==> src/rtl/spart_rx_core.sv <==
// SPART receive channel: oversampled async serial receiver with runtime baud divisor
// and a show-ahead receive FIFO. Define SPART_RX_PARITY_EN to build the parity bit support.
module spart_rx_core #(
  parameter int DATA_BITS  = 8,
  parameter int FIFO_DEPTH = 4,
  parameter int OVERSAMPLE = 16
) (
  input  logic                          clk,
  input  logic                          rst,
  input  logic                          rxd,
  input  logic [15:0]                   baud_div,
  input  logic [1:0]                    parity_mode,
  input  logic                          rd_en,
  output logic [DATA_BITS-1:0]          rx_data,
  output logic                          frame_err,
  output logic                          parity_err,
  output logic                          rda,
  output logic [$clog2(FIFO_DEPTH):0]   fifo_count,
  output logic                          overrun
);

  localparam int AW = $clog2(FIFO_DEPTH);
  localparam int CW = AW + 1;
  localparam int TW = $clog2(OVERSAMPLE);
`ifdef SPART_RX_PARITY_EN
  localparam int EW = DATA_BITS + 2;
`else
  localparam int EW = DATA_BITS + 1;
`endif
  localparam logic [TW-1:0] HALF_LAST = TW'(OVERSAMPLE / 2 - 1);
  localparam logic [TW-1:0] FULL_LAST = TW'(OVERSAMPLE - 1);
  localparam logic [3:0]    BITS_LAST = 4'(DATA_BITS - 1);

  typedef enum logic [2:0] {
    IDLE   = 3'd0,
    START  = 3'd1,
    DATA   = 3'd2,
`ifdef SPART_RX_PARITY_EN
    PARITY = 3'd3,
`endif
    STOP   = 3'd4
  } state_t;

  function automatic logic parity_of(input logic [DATA_BITS-1:0] d);
    return ^d;
  endfunction

  state_t                state_r, state_n;
  logic                  sync1_r, sync2_r, rxd_d_r;
  logic                  rxd_s, fall_s;
  logic [15:0]           cnt_r;
  logic                  tick_s;
  logic [TW-1:0]         tcnt_r;
  logic                  samp_s;
  logic [3:0]            bcnt_r;
  logic [DATA_BITS-1:0]  shift_r;
  logic                  data_smp_s, stop_smp_s;
  logic                  push_r;
  logic [EW-1:0]         entry_r;
  logic [EW-1:0]         mem_r [FIFO_DEPTH];
  logic [AW-1:0]         wptr_r, rptr_r;
  logic [CW-1:0]         count_r;
  logic                  overrun_r;
  logic                  pop_s, full_s, wr_s, drop_s;
  logic [EW-1:0]         head_s;
`ifdef SPART_RX_PARITY_EN
  logic                  par_smp_s, par_en_s, odd_s, perr_r;
  assign par_en_s = (parity_mode == 2'b01) || (parity_mode == 2'b10);
  assign odd_s    = (parity_mode == 2'b10);
`else
  logic                  unused_parity_s;
  assign unused_parity_s = ^parity_mode;
`endif

  assign rxd_s  = sync2_r;
  assign fall_s = rxd_d_r & ~sync2_r;
  assign tick_s = (state_r != IDLE) && (cnt_r == 16'd0);
  assign samp_s = tick_s && (tcnt_r == ((state_r == START) ? HALF_LAST : FULL_LAST));

  // rxd synchroniser plus one delay stage for start-edge detection; idle level is 1
  always_ff @(posedge clk or negedge rst) begin
    if (!rst) begin
      sync1_r <= 1'b1;
      sync2_r <= 1'b1;
      rxd_d_r <= 1'b1;
    end else begin
      sync1_r <= rxd;
      sync2_r <= sync1_r;
      rxd_d_r <= sync2_r;
    end
  end

  // FSM state register
  always_ff @(posedge clk or negedge rst) begin
    if (!rst) begin
      state_r <= IDLE;
    end else begin
      state_r <= state_n;
    end
  end

  // FSM next state and sample strobes
  always_comb begin
    state_n    = state_r;
    data_smp_s = 1'b0;
    stop_smp_s = 1'b0;
`ifdef SPART_RX_PARITY_EN
    par_smp_s  = 1'b0;
`endif
    case (state_r)
      IDLE: begin
        if (fall_s) state_n = START;
        else        state_n = IDLE;
      end
      START: begin
        if (samp_s) begin
          if (rxd_s) state_n = IDLE;
          else       state_n = DATA;
        end else begin
          state_n = START;
        end
      end
      DATA: begin
        if (samp_s) begin
          data_smp_s = 1'b1;
          if (bcnt_r == BITS_LAST) begin
`ifdef SPART_RX_PARITY_EN
            if (par_en_s) state_n = PARITY;
            else          state_n = STOP;
`else
            state_n = STOP;
`endif
          end else begin
            state_n = DATA;
          end
        end else begin
          state_n = DATA;
        end
      end
`ifdef SPART_RX_PARITY_EN
      PARITY: begin
        if (samp_s) begin
          par_smp_s = 1'b1;
          state_n   = STOP;
        end else begin
          state_n = PARITY;
        end
      end
`endif
      STOP: begin
        if (samp_s) begin
          stop_smp_s = 1'b1;
          state_n    = IDLE;
        end else begin
          state_n = STOP;
        end
      end
      default: state_n = IDLE;
    endcase
  end

  // Baud tick divider and per-bit tick counter; divider is held at baud_div while idle
  always_ff @(posedge clk or negedge rst) begin
    if (!rst) begin
      cnt_r  <= 16'd0;
      tcnt_r <= {TW{1'b0}};
    end else begin
      if (state_r == IDLE || cnt_r == 16'd0) cnt_r <= baud_div;
      else                                   cnt_r <= cnt_r - 16'd1;
      if (state_r == IDLE || samp_s) tcnt_r <= {TW{1'b0}};
      else if (tick_s)               tcnt_r <= tcnt_r + TW'(1);
    end
  end

  // Character assembly; the entry is pushed on the cycle after the stop sample
  always_ff @(posedge clk or negedge rst) begin
    if (!rst) begin
      bcnt_r  <= 4'd0;
      shift_r <= {DATA_BITS{1'b0}};
      push_r  <= 1'b0;
      entry_r <= {EW{1'b0}};
`ifdef SPART_RX_PARITY_EN
      perr_r  <= 1'b0;
`endif
    end else begin
      if (state_r != DATA)  bcnt_r <= 4'd0;
      else if (data_smp_s)  bcnt_r <= bcnt_r + 4'd1;
      if (data_smp_s) shift_r <= {rxd_s, shift_r[DATA_BITS-1:1]};
      push_r <= stop_smp_s;
`ifdef SPART_RX_PARITY_EN
      if (state_r == START) perr_r <= 1'b0;
      else if (par_smp_s)   perr_r <= ((parity_of(shift_r) ^ rxd_s) != odd_s);
      if (stop_smp_s) entry_r <= {perr_r, ~rxd_s, shift_r};
`else
      if (stop_smp_s) entry_r <= {~rxd_s, shift_r};
`endif
    end
  end

  assign pop_s  = rd_en && (count_r != {CW{1'b0}});
  assign full_s = (count_r == CW'(FIFO_DEPTH));
  assign wr_s   = push_r && (!full_s || pop_s);
  assign drop_s = push_r && full_s && !pop_s;

  // Receive FIFO storage, pointers, occupancy and sticky overrun (set wins over clear)
  always_ff @(posedge clk or negedge rst) begin
    if (!rst) begin
      for (int i = 0; i < FIFO_DEPTH; i++) mem_r[i] <= {EW{1'b0}};
      wptr_r    <= {AW{1'b0}};
      rptr_r    <= {AW{1'b0}};
      count_r   <= {CW{1'b0}};
      overrun_r <= 1'b0;
    end else begin
      if (wr_s) begin
        mem_r[wptr_r] <= entry_r;
        wptr_r        <= wptr_r + AW'(1);
      end
      if (pop_s) rptr_r <= rptr_r + AW'(1);
      case ({wr_s, pop_s})
        2'b10:   count_r <= count_r + CW'(1);
        2'b01:   count_r <= count_r - CW'(1);
        default: count_r <= count_r;
      endcase
      if (drop_s)     overrun_r <= 1'b1;
      else if (pop_s) overrun_r <= 1'b0;
    end
  end

  assign head_s     = mem_r[rptr_r];
  assign rda        = (count_r != {CW{1'b0}});
  assign rx_data    = rda ? head_s[DATA_BITS-1:0] : {DATA_BITS{1'b0}};
  assign frame_err  = rda & head_s[DATA_BITS];
`ifdef SPART_RX_PARITY_EN
  assign parity_err = rda & head_s[DATA_BITS+1];
`else
  assign parity_err = 1'b0;
`endif
  assign fifo_count = count_r;
  assign overrun    = overrun_r;

endmodule
==> config.mk <==
export PLATFORM = asap7
export DESIGN_NAME = spart_rx_core
export DESIGN_NICKNAME = d
export VERILOG_FILES = /design/src/rtl/spart_rx_core.sv
export SDC_FILE = /design/constraint.sdc
export NUM_CORES = 1
export LEC_CHECK = 0
export BUFFER_PORTS_ARGS = -buffer_cell BUFx2_ASAP7_75t_R
export CORE_UTILIZATION = 53
export CORNER = BC
export CTS_CLUSTER_DIAMETER = 10
export DETAILED_ROUTE_END_ITERATION = 8
export PLACE_DENSITY_LB_ADDON = 0.12
export SYNTH_ARGS = -nofsm -noshare
export SYNTH_HDL_FRONTEND = slang
export SYNTH_SLANG_ARGS = --single-unit
==> constraint.sdc <==
# times in ps, capacitances in fF
create_clock -name clk -period 230 [get_ports clk]
set_clock_uncertainty 5 [all_clocks]
set_input_delay 23 -clock clk [delete_from_list [all_inputs] [get_ports clk]]
set_output_delay 23 -clock clk [all_outputs]
set_load 10 [all_outputs]
# Word level (Yosys, flattened, before mapping)
# Cells that the tools add are included.
[op_classes]
n_addsub = 7
order_cmp = 3
n_eq_ne = 9
mux = 26
bitwise_logic = 5
n_reduce_logical = 20
[ops]
columns = ["operator", "n"]
rows = [
  ["$bwmux 36", 1],
  ["$mux 9", 3],
  ["$mux 4", 5],
  ["$bmux 9 s2", 1],
  ["$demux 9 s2", 1],
  ["$logic_not 16->1", 1],
  ["$mux 16", 1],
  ["$sub 16x1->16 const B", 1],
  ["$mux 3", 4],
  ["$pmux 3 s4", 1],
  ["$add 4x1->4 const B", 2],
  ["$mux 8", 1],
  ["$reduce_bool 2->1", 4],
  ["$logic_and 1x1->1", 7],
  ["$eq 3x3->1 const B", 2],
  ["$ge 3x3->1 const B", 2],
  ["$mux 1", 6],
  ["$not 2->3", 2],
  ["$pmux 3 s2", 1],
  ["$reduce_bool 3->1", 2],
  ["$add 2x1->2 const B", 2],
  ["$eq 4x3->1 const B", 1],
  ["$eq 4x4->1", 1],
  ["$add 3x1->3 const B", 1],
  ["13 further kinds", 17],
]
[word_totals]
regBits = 92
in_bits = 22
output_inout_bits = 15
word_cells = 88

# Depth between registers and ports, before layout
# Gate-level depths: netlist of run 1.
[logic_depth]
word_depth = 8
mapped_depth = 8
mapped_depth_nobuf = 5

# Worst setup path after synthesis of run 1
# OpenSTA, ideal clock, no wires.
[synth_path]
kind = "reg-to-output"
from = "register count_r[2], in the netlist fifo_count[2]"
to = "output port frame_err"
arrival_ps = 197.5
required_time_ps = 202.0
path_slack_ps = 4.5
stages_incl_launch_ff = 6
n_path_buf = 2
path_cell_list = "DFFASRHQNx1 -> BUFx2 -> INVx1 -> OR2x2 -> BUFx2 -> OA21x2"
[synth_via]
elab_chain_cells = 2
[synth_lines]
columns = ["element", "line", "text"]
rows = [
  ["start: declaration", "62", "logic [CW-1:0] count_r;"],
  ["start signal: assignment", "211", "count_r <= {CW{1'b0}};"],
  ["start signal: assignment", "220", "2'b10: count_r <= count_r + CW'(1);"],
  ["start signal: assignment", "221", "2'b01: count_r <= count_r - CW'(1);"],
  ["$reduce_bool 3->1", "230", "assign rda = (count_r != {CW{1'b0}});"],
  ["via rda", "17", "output logic rda,"],
  ["$and 1x1->1", "232", "assign frame_err = rda & head_s[DATA_BITS];"],
  ["end: declaration", "15", "output logic frame_err,"],
]
# The timed path passes the listed nets, and every way through them passes these cells.

# Final worst setup path of run 1
[layout_path]
from = "register rptr_r[1]"
to = "output port frame_err"
[layout_via]
elab_chain_cells = 5
[layout_lines]
columns = ["element", "line", "text"]
rows = [
  ["start: declaration", "61", "logic [AW-1:0] wptr_r, rptr_r;"],
  ["start signal: assignment", "210", "rptr_r <= {AW{1'b0}};"],
  ["start signal: assignment", "218", "if (pop_s) rptr_r <= rptr_r + AW'(1);"],
  ["$not 2->3 (implied by the code)", "229", "assign head_s = mem_r[rptr_r];"],
  ["$bmux 9 s2", "229", ""],
  ["$mux 9 (implied by the code) (2 in series)", "229", ""],
  ["$and 1x1->1", "232", ""],
]
# Every way passes these cells. The select of a mux whose other input is x is not followed.

==> impl_metrics.json, run 1 <==
{
  "drtAntennaViolNets": 0,
  "pre_cts_ws_ps": 14.4,
  "worst_slew_pin_slew_ps": 160,
  "fin_ws_ps": 4.63,
  "clk_pin_slew_ps": 20,
  "fp.coreArea_um2": 130,
  "syn_to_final_growth_pct": 20.7,
  "place_area_um2": 79.3,
  "drcViolationCount": 0,
  "fin_crit_sh_pct": 98.0,
  "relSlewSlack_pct": 49.9,
  "max_freq_ghz": 4.44,
  "cts_root_buf": "BUFx4",
  "ys_ff_latch": 92,
  "yosys_warnings": 1,
  "io_pins": 37,
  "whs_ps": 3.42,
  "crit_slowest_cell": "DFFASRHQNx1",
  "crit_chain": "BUFx3, BUFx6f, NAND2x1, OA211x2, OA21x2, BUFx6f",
  "fin_nets": 659,
  "die_area_um2": 183,
  "setup_violations": 0,
  "cts_max_level": 3,
  "cts_sinks": 92,
  "stdcell_area_um2": 85.3,
  "avgSynthCellArea_um2": 0.152,
  "vias": 4859,
  "fillCellCount": 702,
  "hpwl_um": 828,
  "hold_viol_final": 0,
  "vias_per_cell": 6.70,
  "cp_top_family": "buffers and inverters",
  "top_layer_used": "M5",
  "io_buffers": 33,
  "r2r_end": "cnt_r[13]",
  "layout_min_cycle_time_ps": 225,
  "grt_pass1_wl_um": 2080,
  "cp_num_buf_inv": 3,
  "slew_viol_final": 0,
  "drt-m2-wl_um": 460,
  "ir_drop_mv": 5.43,
  "crit_path_start": "rptr_r[1]",
  "ys_types": 35,
  "synth_largest_area_cell": "DFFASRHQNx1",
  "synth_common_cells": "DFFASRHQNx1, AND3x1, NAND2x1, INVx1, AOI21x1",
  "grt_usage_pct": 8.69,
  "worstPathRequired_ps": 202,
  "synth_top_area_share_pct": 49.4,
  "arrival_ps": 197,
  "p_per_area_nw_per_um2": 18700,
  "crit_top_cell": "BUFx6f",
  "cp.depth": 6,
  "crit_path_max_fanout": 5,
  "grt_pass1_vias": 4610,
  "rr_worst_depth": 6,
  "grt_max_degree": 39,
  "initial_core_util_pct": 54.2,
  "power_leakage_nw": 45.8,
  "hold_depth": 4,
  "clk_latency_ps": 48,
  "reg2reg_from": "cnt_r[2]",
  "async_flop_share_pct": 100,
  "overflow": 0,
  "drive_gt1_share_pct": 35.6,
  "syn_area_um2": 70.7,
  "startpoint_type": "flip-flop",
  "dieHeight_um": 13.5,
  "wl_um": 1240,
  "firstDrtPassIters": 2,
  "final_core_util_pct": 65.4,
  "drt_iter0_drc": 116,
  "critPathKind": "flip-flop to output pin",
  "cts_buffers": 9,
  "die_x_um": 13.5,
  "synth.area.top_cells": "DFFASRHQNx1, AOI21x1, AND3x1",
  "max_stage_delay_ps": 44,
  "hp-class": "primary input to flip-flop",
  "synth_ff_type": "DFFASRHQNx1",
  "clk_path_buf_depth": 2,
  "cts_tree": "done",
  "syn_inst": 465,
  "yosysSeqAreaShare_pct": 49.4,
  "maxCapViolCount": 0,
  "route.m4.wl_um": 83,
  "grt_setup_unrepaired": "yes",
  "synth_most_common_cell": "DFFASRHQNx1",
  "rrSetupSlack_ps": 11,
  "total_power_mw": 1.60,
  "worstSetupEndpoint": "frame_err",
  "post_drt_wl_per_cell_um": 1.71,
  "crit_path_end_kind": "output pin",
  "outcome": "finished clean",
  "fp-row-count": 42,
  "gp_congestion": 0.526,
  "insertedDiodeCount": 0,
  "m3_length_um": 667
}
sequential cells by signal, indices dropped and copies added (netlist names), 2 cells and up:
signal / flops
mem_r: 36
cnt_r: 16
entry_r: 9
shift_r: 8
bcnt_r: 4
tcnt_r: 4
fifo_count: 3
state_r: 3
rptr_r: 2
wptr_r: 2
routing by layer:
metal	GRT usage, %	vias up
M7	0	-
M6	0	0
M5	2.93	0
M4	2.05	29
M3	18.6	210
M2	18.9	2773
M1	-	1847
cells by family after synthesis:
group | synth area share, %
buf+inv | 5.12
compound gates | 20.7
flops | 49.4
other cells | 0.124
simple gates | 21.7
xor+xnor | 2.95
per-stage QoR:
step / instances / TNS [ps]
6_report: 725 / 0
5_1_grt: 725 / -10.3
4_1_cts: 719 / 0
3_5_place_dp: 666 / 0
3_3_place_gp: 666 / 0
2_1_floorplan: 556 / 0
area by class of cell:
| cell class | instances | area, um2 | share of cell area (%) |
|---|---|---|---|
| sequential | 92 | 34.9 | 40.9 |
| timing repair buffer | 94 | 8.35 | 9.79 |
| tap | 84 | 2.45 | 2.87 |
| tie | 93 | 4.07 | 4.77 |
| multi-input combinational | 307 | 32.1 | 37.7 |
| clock buffer | 14 | 1.59 | 1.86 |
| inverter | 40 | 1.76 | 2.07 |
| clock inverter | 1 | 0.0729 | 0.0855 |
worst reg2reg max path: cells and delay by family (launching register included):
kind / cells / stage delay (ps)
buffers and inverters: 1 / 21
AOI/OAI and AO/OA: 1 / 17
and+or+nand+nor: 4 / 121
DFF: 1 / 52
how the worst min path moves through the flow:
stage / start / endpoint / slack (ps)
after detailed placement: rxd / sync1_r / 19
after CTS: rxd / sync1_r / 0.8
final: baud_div[11] / cnt_r[11] / 3
after global routing: baud_div[11] / cnt_r[11] / 1
after floorplan: rst / rxd_d_r / -8
after global placement: rxd / sync1_r / 19
power by group:
group / internal (mW) / total (mW) / switching [mW] / leakage, nW
registers: 0.515 / 0.580 / 0.0650 / 10.2
logic: 0.363 / 0.661 / 0.298 / 34.4
clock network: 0.165 / 0.356 / 0.191 / 1.28
cell usage in the layout, fill, tap and decap left out, drive strengths merged, types with 24 or more instances in the layout:
| master | instances |
|---|---|
| AOI21 | 39 |
| AND3 | 46 |
| INV | 41 |
| TIEHI | 92 |
| AO21 | 24 |
| AND2 | 25 |
| BUF | 108 |
| OA21 | 37 |
| DFFASRHQN | 92 |
| NAND2 | 46 |
repair_timing:
action,in CTS,in global routing
setup buffers,1,2
setup endpoints to repair,10,9
cloned,0,4
pin swaps,0,9
gates resized for setup,6,33
hold endpoints to repair,23,0
hold buffers,37,0
(Power assumes the default switching activity.)
==> run 2: changes to the inputs <==
==> constraint.sdc (replaced) <==
# times in ps, capacitances in fF
create_clock -name clk -period 290 [get_ports clk]
set_clock_uncertainty 5 [all_clocks]
set_input_delay 29 -clock clk [delete_from_list [all_inputs] [get_ports clk]]
set_output_delay 29 -clock clk [all_outputs]
set_load 10 [all_outputs]
==> impl_metrics.json, run 2 (synthesized netlist as in run 1, its figures left out) <==
{
  "outcome": "finished clean",
  "cts_sinks": 92,
  "worstPathRequired_ps": 256,
  "crit_path_end_kind": "output pin",
  "cts_tree": "done",
  "layout_min_cycle_time_ps": 257,
  "clk_path_buf_depth": 2,
  "cp_top_family": "buffers and inverters",
  "insertedDiodeCount": 0,
  "max_freq_ghz": 3.90,
  "worst_slew_pin_slew_ps": 124,
  "power_leakage_nw": 42.5,
  "hpwl_um": 822,
  "startpoint_type": "flip-flop",
  "cts_buffers": 9,
  "drt-m2-wl_um": 447,
  "reg_top3": "mem_r x36, cnt_r x16, entry_r x9",
  "hp-class": "primary input to flip-flop",
  "postCtsSetupBuffers": 0,
  "final_cell_mix": "DFFASRHQNx1, TIEHIx1, BUFx2, AND3x1, NAND2x1",
  "max_stage_delay_ps": 41,
  "crit_slowest_cell": "DFFASRHQNx1",
  "dieHeight_um": 13.5,
  "maxCapViolCount": 0,
  "gp_congestion": 0.518,
  "die_x_um": 13.5,
  "clk_pin_slew_ps": 21,
  "cts_root_buf": "BUFx4",
  "drt_iter0_drc": 115,
  "io_buffers": 33,
  "hold_viol_final": 0,
  "wl_um": 1190,
  "m3_length_um": 630,
  "ir_drop_mv": 4.98,
  "regMostFlops": "mem_r",
  "cp_num_buf_inv": 2,
  "relSlewSlack_pct": 61.3,
  "post_drt_wl_per_cell_um": 1.68,
  "fin_nets": 641,
  "cts_max_level": 3,
  "setup_violations": 0,
  "crit_path_max_fanout": 37,
  "fin_crit_sh_pct": 88.5,
  "vias_per_cell": 6.68,
  "largest_register_ffs": 36,
  "vias": 4727,
  "p_per_area_nw_per_um2": 14300,
  "firstDrtPassIters": 3,
  "grt_max_degree": 50,
  "overflow": 0,
  "drive_gt1_share_pct": 33.5,
  "die_area_um2": 183,
  "slew_viol_final": 0,
  "critPathKind": "flip-flop to output pin",
  "arrival_ps": 223,
  "final.setup.tns_ps": 0,
  "grt_pass1_vias": 4490,
  "route.m4.wl_um": 77,
  "ctsResizeCount": 0,
  "grt_usage_pct": 8.53,
  "grt_setup_unrepaired": "no",
  "syn_to_final_growth_pct": 16.8,
  "initial_core_util_pct": 54.2,
  "drtAntennaViolNets": 0,
  "grt_pass1_wl_um": 2030,
  "fp-row-count": 42,
  "drcViolationCount": 0,
  "fin_ws_ps": 33.4,
  "io_pins": 37,
  "fillCellCount": 686,
  "pre_cts_ws_ps": 55.3,
  "crit_chain": "BUFx3, NAND2x1, OA211x2, OA21x2, BUFx2",
  "clk_latency_ps": 49,
  "fp.coreArea_um2": 130
}
## run 2: cell types whose count changed in the layout (fill, tap and decap cells not counted), sizes merged
cell and change:
BUF -22, INV +5
## run 2: path summary, 6_finish.rpt
kind | endpoint | cells after the start | startpoint | slack [ps]
min reg2reg | rxd_s | 1 | sync1_r | 26
min in group asynchronous | cnt_r[2] | 3 | rst | 13
max in group asynchronous | entry_r[4] | 4 | rst | 191
min | rptr_r[0] | 4 | rd_en | 6
max reg2reg | cnt_r[14] | 5 | cnt_r[0] | 50
max | rx_data[5] | 5 | rptr_r[1] | 33
## run 2: final cells by class
type	count	area [um2]	share of cell area, %
tie	93	4.07	4.93
tap	84	2.45	2.97
clock inverter	6	0.452	0.548
timing repair buffer	76	5.69	6.89
sequential	92	34.9	42.3
inverter	40	1.75	2.12
multi-input combinational	307	32.1	38.9
clock buffer	10	1.15	1.40
## run 2: metrics by stage
step | cells | hold WS, ps | total power, mW | area (um2) | utilization (%)
final | 708 | 6.13 | 1.18 | 82.5 | 63.3
after global routing | 708 | 3.43 | 1.22 | 82.5 | 63.3
after CTS | 707 | 1.15 | 1.18 | 82.4 | 63.2
after detailed placement | 655 | 25.3 | 0.903 | 78.2 | 60.0
after global placement | 655 | 25.1 | 0.897 | 78.2 | 60.0
after floorplan | 556 | -1.79 | 0.856 | 74.6 | -
## run 2: tightest hold or removal path, stage by stage
cell and delay, ps:
BUFx2 10, BUFx2 18, AOI21x1 9, NOR2x1 7
## run 2: what timing repair did
action / 4_1_cts / 5_1_grt
hold buffers: 36 / 1
hold endpoints to repair: 44 / 1
endpoints found under the setup margin: 0 / 0
## run 2: power by group
part	switching, mW	internal [mW]	total (mW)
registers	0.0600	0.408	0.468
logic	0.206	0.230	0.436
clock network	0.168	0.109	0.277
## run 2: routing by layer
metal / up-vias / global-route usage (%) / share of wire (%)
M5: 0 / 2.95 / 2.8
M1: 1812 / - / -
M4: 28 / 2.14 / 6.5
M7: - / 0 / 0
M6: 0 / 0 / 0
M3: 204 / 18.1 / 53
M2: 2683 / 18.6 / 38
==> run 3: changes to the inputs <==
--- a/config.mk
+++ b/config.mk
@@ -6,7 +6,7 @@
 export NUM_CORES = 1
 export LEC_CHECK = 0
 export BUFFER_PORTS_ARGS = -buffer_cell BUFx2_ASAP7_75t_R
-export CORE_UTILIZATION = 53
+export CORE_UTILIZATION = 55
 export CORNER = BC
 export CTS_CLUSTER_DIAMETER = 10
 export DETAILED_ROUTE_END_ITERATION = 8
==> constraint.sdc (replaced) <==
# times in ps, capacitances in fF
create_clock -name clk -period 290 [get_ports clk]
set_clock_uncertainty 5 [all_clocks]
set_input_delay 29 -clock clk [delete_from_list [all_inputs] [get_ports clk]]
set_output_delay 29 -clock clk [all_outputs]
set_load 5 [all_outputs]
==> impl_metrics.json, run 3 (synthesized netlist as in run 1, its figures left out) <==
{
  "max_freq_ghz": 3.85,
  "fin_ws_ps": 30.3,
  "syn_to_final_growth_pct": 16.9,
  "critPathKind": "flip-flop to output pin",
  "cts_root_buf": "BUFx4",
  "clk_path_buf_depth": 2,
  "drtAntennaViolNets": 0,
  "crit_path_max_fanout": 11,
  "wl_um": 1210,
  "grt_setup_unrepaired": "no",
  "regMostFlops": "mem_r",
  "ir_drop_mv": 12.3,
  "grt_pass1_wl_um": 2040,
  "hp-class": "primary input to asynchronous set/reset pin",
  "worst_slew_pin_slew_ps": 149,
  "rr_worst_depth": 5,
  "grt_max_degree": 46,
  "cts_max_level": 3,
  "cp_top_family": "flip-flops",
  "initial_core_util_pct": 56.6,
  "setup_violations": 0,
  "layout_min_cycle_time_ps": 260,
  "insertedDiodeCount": 0,
  "die_x_um": 13.3,
  "cp_num_buf_inv": 2,
  "place_area_um2": 78.1,
  "crit_slowest_cell": "DFFASRHQNx1",
  "p_per_area_nw_per_um2": 14500,
  "cts_buffers": 9,
  "vias": 4741,
  "cp.depth": 4,
  "dieHeight_um": 13.3,
  "gp_congestion": 0.523,
  "io_pins": 37,
  "die_area_um2": 178,
  "final_cell_mix": "DFFASRHQNx1, TIEHIx1, BUFx2, AND3x1, NAND2x1",
  "firstDrtPassIters": 4,
  "clk_latency_ps": 48,
  "vias_per_cell": 6.73,
  "io_buffers": 33,
  "clk_pin_slew_ps": 20,
  "max_stage_delay_ps": 63,
  "arrival_ps": 226,
  "post_drt_wl_per_cell_um": 1.71,
  "reg_top3": "mem_r x36, cnt_r x16, entry_r x9",
  "worstPathRequired_ps": 256,
  "hpwl_um": 851,
  "drt_iter0_drc": 95,
  "crit_path_start": "rptr_r[0]",
  "largest_register_ffs": 36,
  "stdcell_area_um2": 82.6,
  "grt_pass1_vias": 4492,
  "crit_path_end_kind": "output pin",
  "rrSetupSlack_ps": 50,
  "reg2reg_from": "cnt_r[0]",
  "postCtsSetupBuffers": 0,
  "drcViolationCount": 0,
  "maxCapViolCount": 0,
  "overflow": 0,
  "final.setup.tns_ps": 0,
  "outcome": "finished clean",
  "cts_tree": "done",
  "fp.coreArea_um2": 125,
  "fp-row-count": 41,
  "worstSetupEndpoint": "rx_data[7]",
  "fin_nets": 639,
  "hold_viol_final": 0,
  "grt_usage_pct": 8.70,
  "relSlewSlack_pct": 53.3,
  "cts_sinks": 92,
  "drive_gt1_share_pct": 33.3,
  "crit_chain": "INVx1, OA211x2, OA21x2, BUFx2",
  "fin_crit_sh_pct": 89.5,
  "power_leakage_nw": 42.7,
  "slew_viol_final": 0,
  "startpoint_type": "flip-flop",
  "r2r_end": "cnt_r[14]",
  "pre_cts_ws_ps": 55.9
}
-- run 3: cell count changes in the layout (fill, tap and decap cells not counted), sizes merged --
| cell | delta |
|---|---|
| INV | -4 |
| BUF | +2 |
-- run 3: through the flow --
step | hold WS (ps) | util, % | instances | power, mW
6_report | 2.55 | 66.1 | 704 | 1.20
3_3_place_gp | 25.3 | 62.5 | 653 | 0.877
4_1_cts | 3.95 | 66.1 | 704 | 1.20
5_1_grt | 4.96 | 66.1 | 704 | 1.24
2_1_floorplan | -1.79 | - | 556 | 0.839
3_5_place_dp | 25.5 | 62.5 | 653 | 0.882
-- run 3: power by group --
part	leakage (nW)	switching, mW	internal, mW	total [mW]
clock	1.54	0.160	0.152	0.313
combinational	31.0	0.184	0.228	0.411
sequential	10.2	0.0646	0.408	0.473
total	42.7	0.409	0.788	1.20
-- run 3: worst min path at each step --
| stage | startpoint | endpoint | slack [ps] | cells past startpoint |
|---|---|---|---|---|
| after floorplan | rst | rxd_d_r | -2 | 0 |
| after global placement | rxd | sync1_r | 25 | 1 |
| after detailed placement | rxd | sync1_r | 26 | 1 |
| after CTS | rst | cnt_r[6] | 4 | 1 |
| after global routing | rst | cnt_r[6] | 5 | 1 |
| final | rst | cnt_r[7] | 3 | 1 |
-- run 3: cell type report --
class / instances / area (um2)
Multi-Input combinational cell: 307 / 32.1
Inverter: 40 / 1.75
Tap cell: 82 / 2.39
Clock inverter: 2 / 0.175
Clock buffer: 14 / 1.75
Sequential cell: 92 / 34.9
Fill cell: 683 / 42.4
Tie cell: 93 / 4.07
Timing Repair Buffer: 74 / 5.48
-- run 3: repair_timing --
item / 4_1_cts / 5_1_grt
hold endpoints to repair: 18 / 0
hold buffers: 35 / 0
gates resized for setup: 0 / 0
-- run 3: layer usage --
metal	vias to the layer above	wire length (um)	global-route usage [%]
M1	1808	-	-
M2	2689	451	18.9
M3	210	650	18.9
M4	34	71	1.88
M5	0	32	2.92
M6	0	0	0
M7	-	0	0
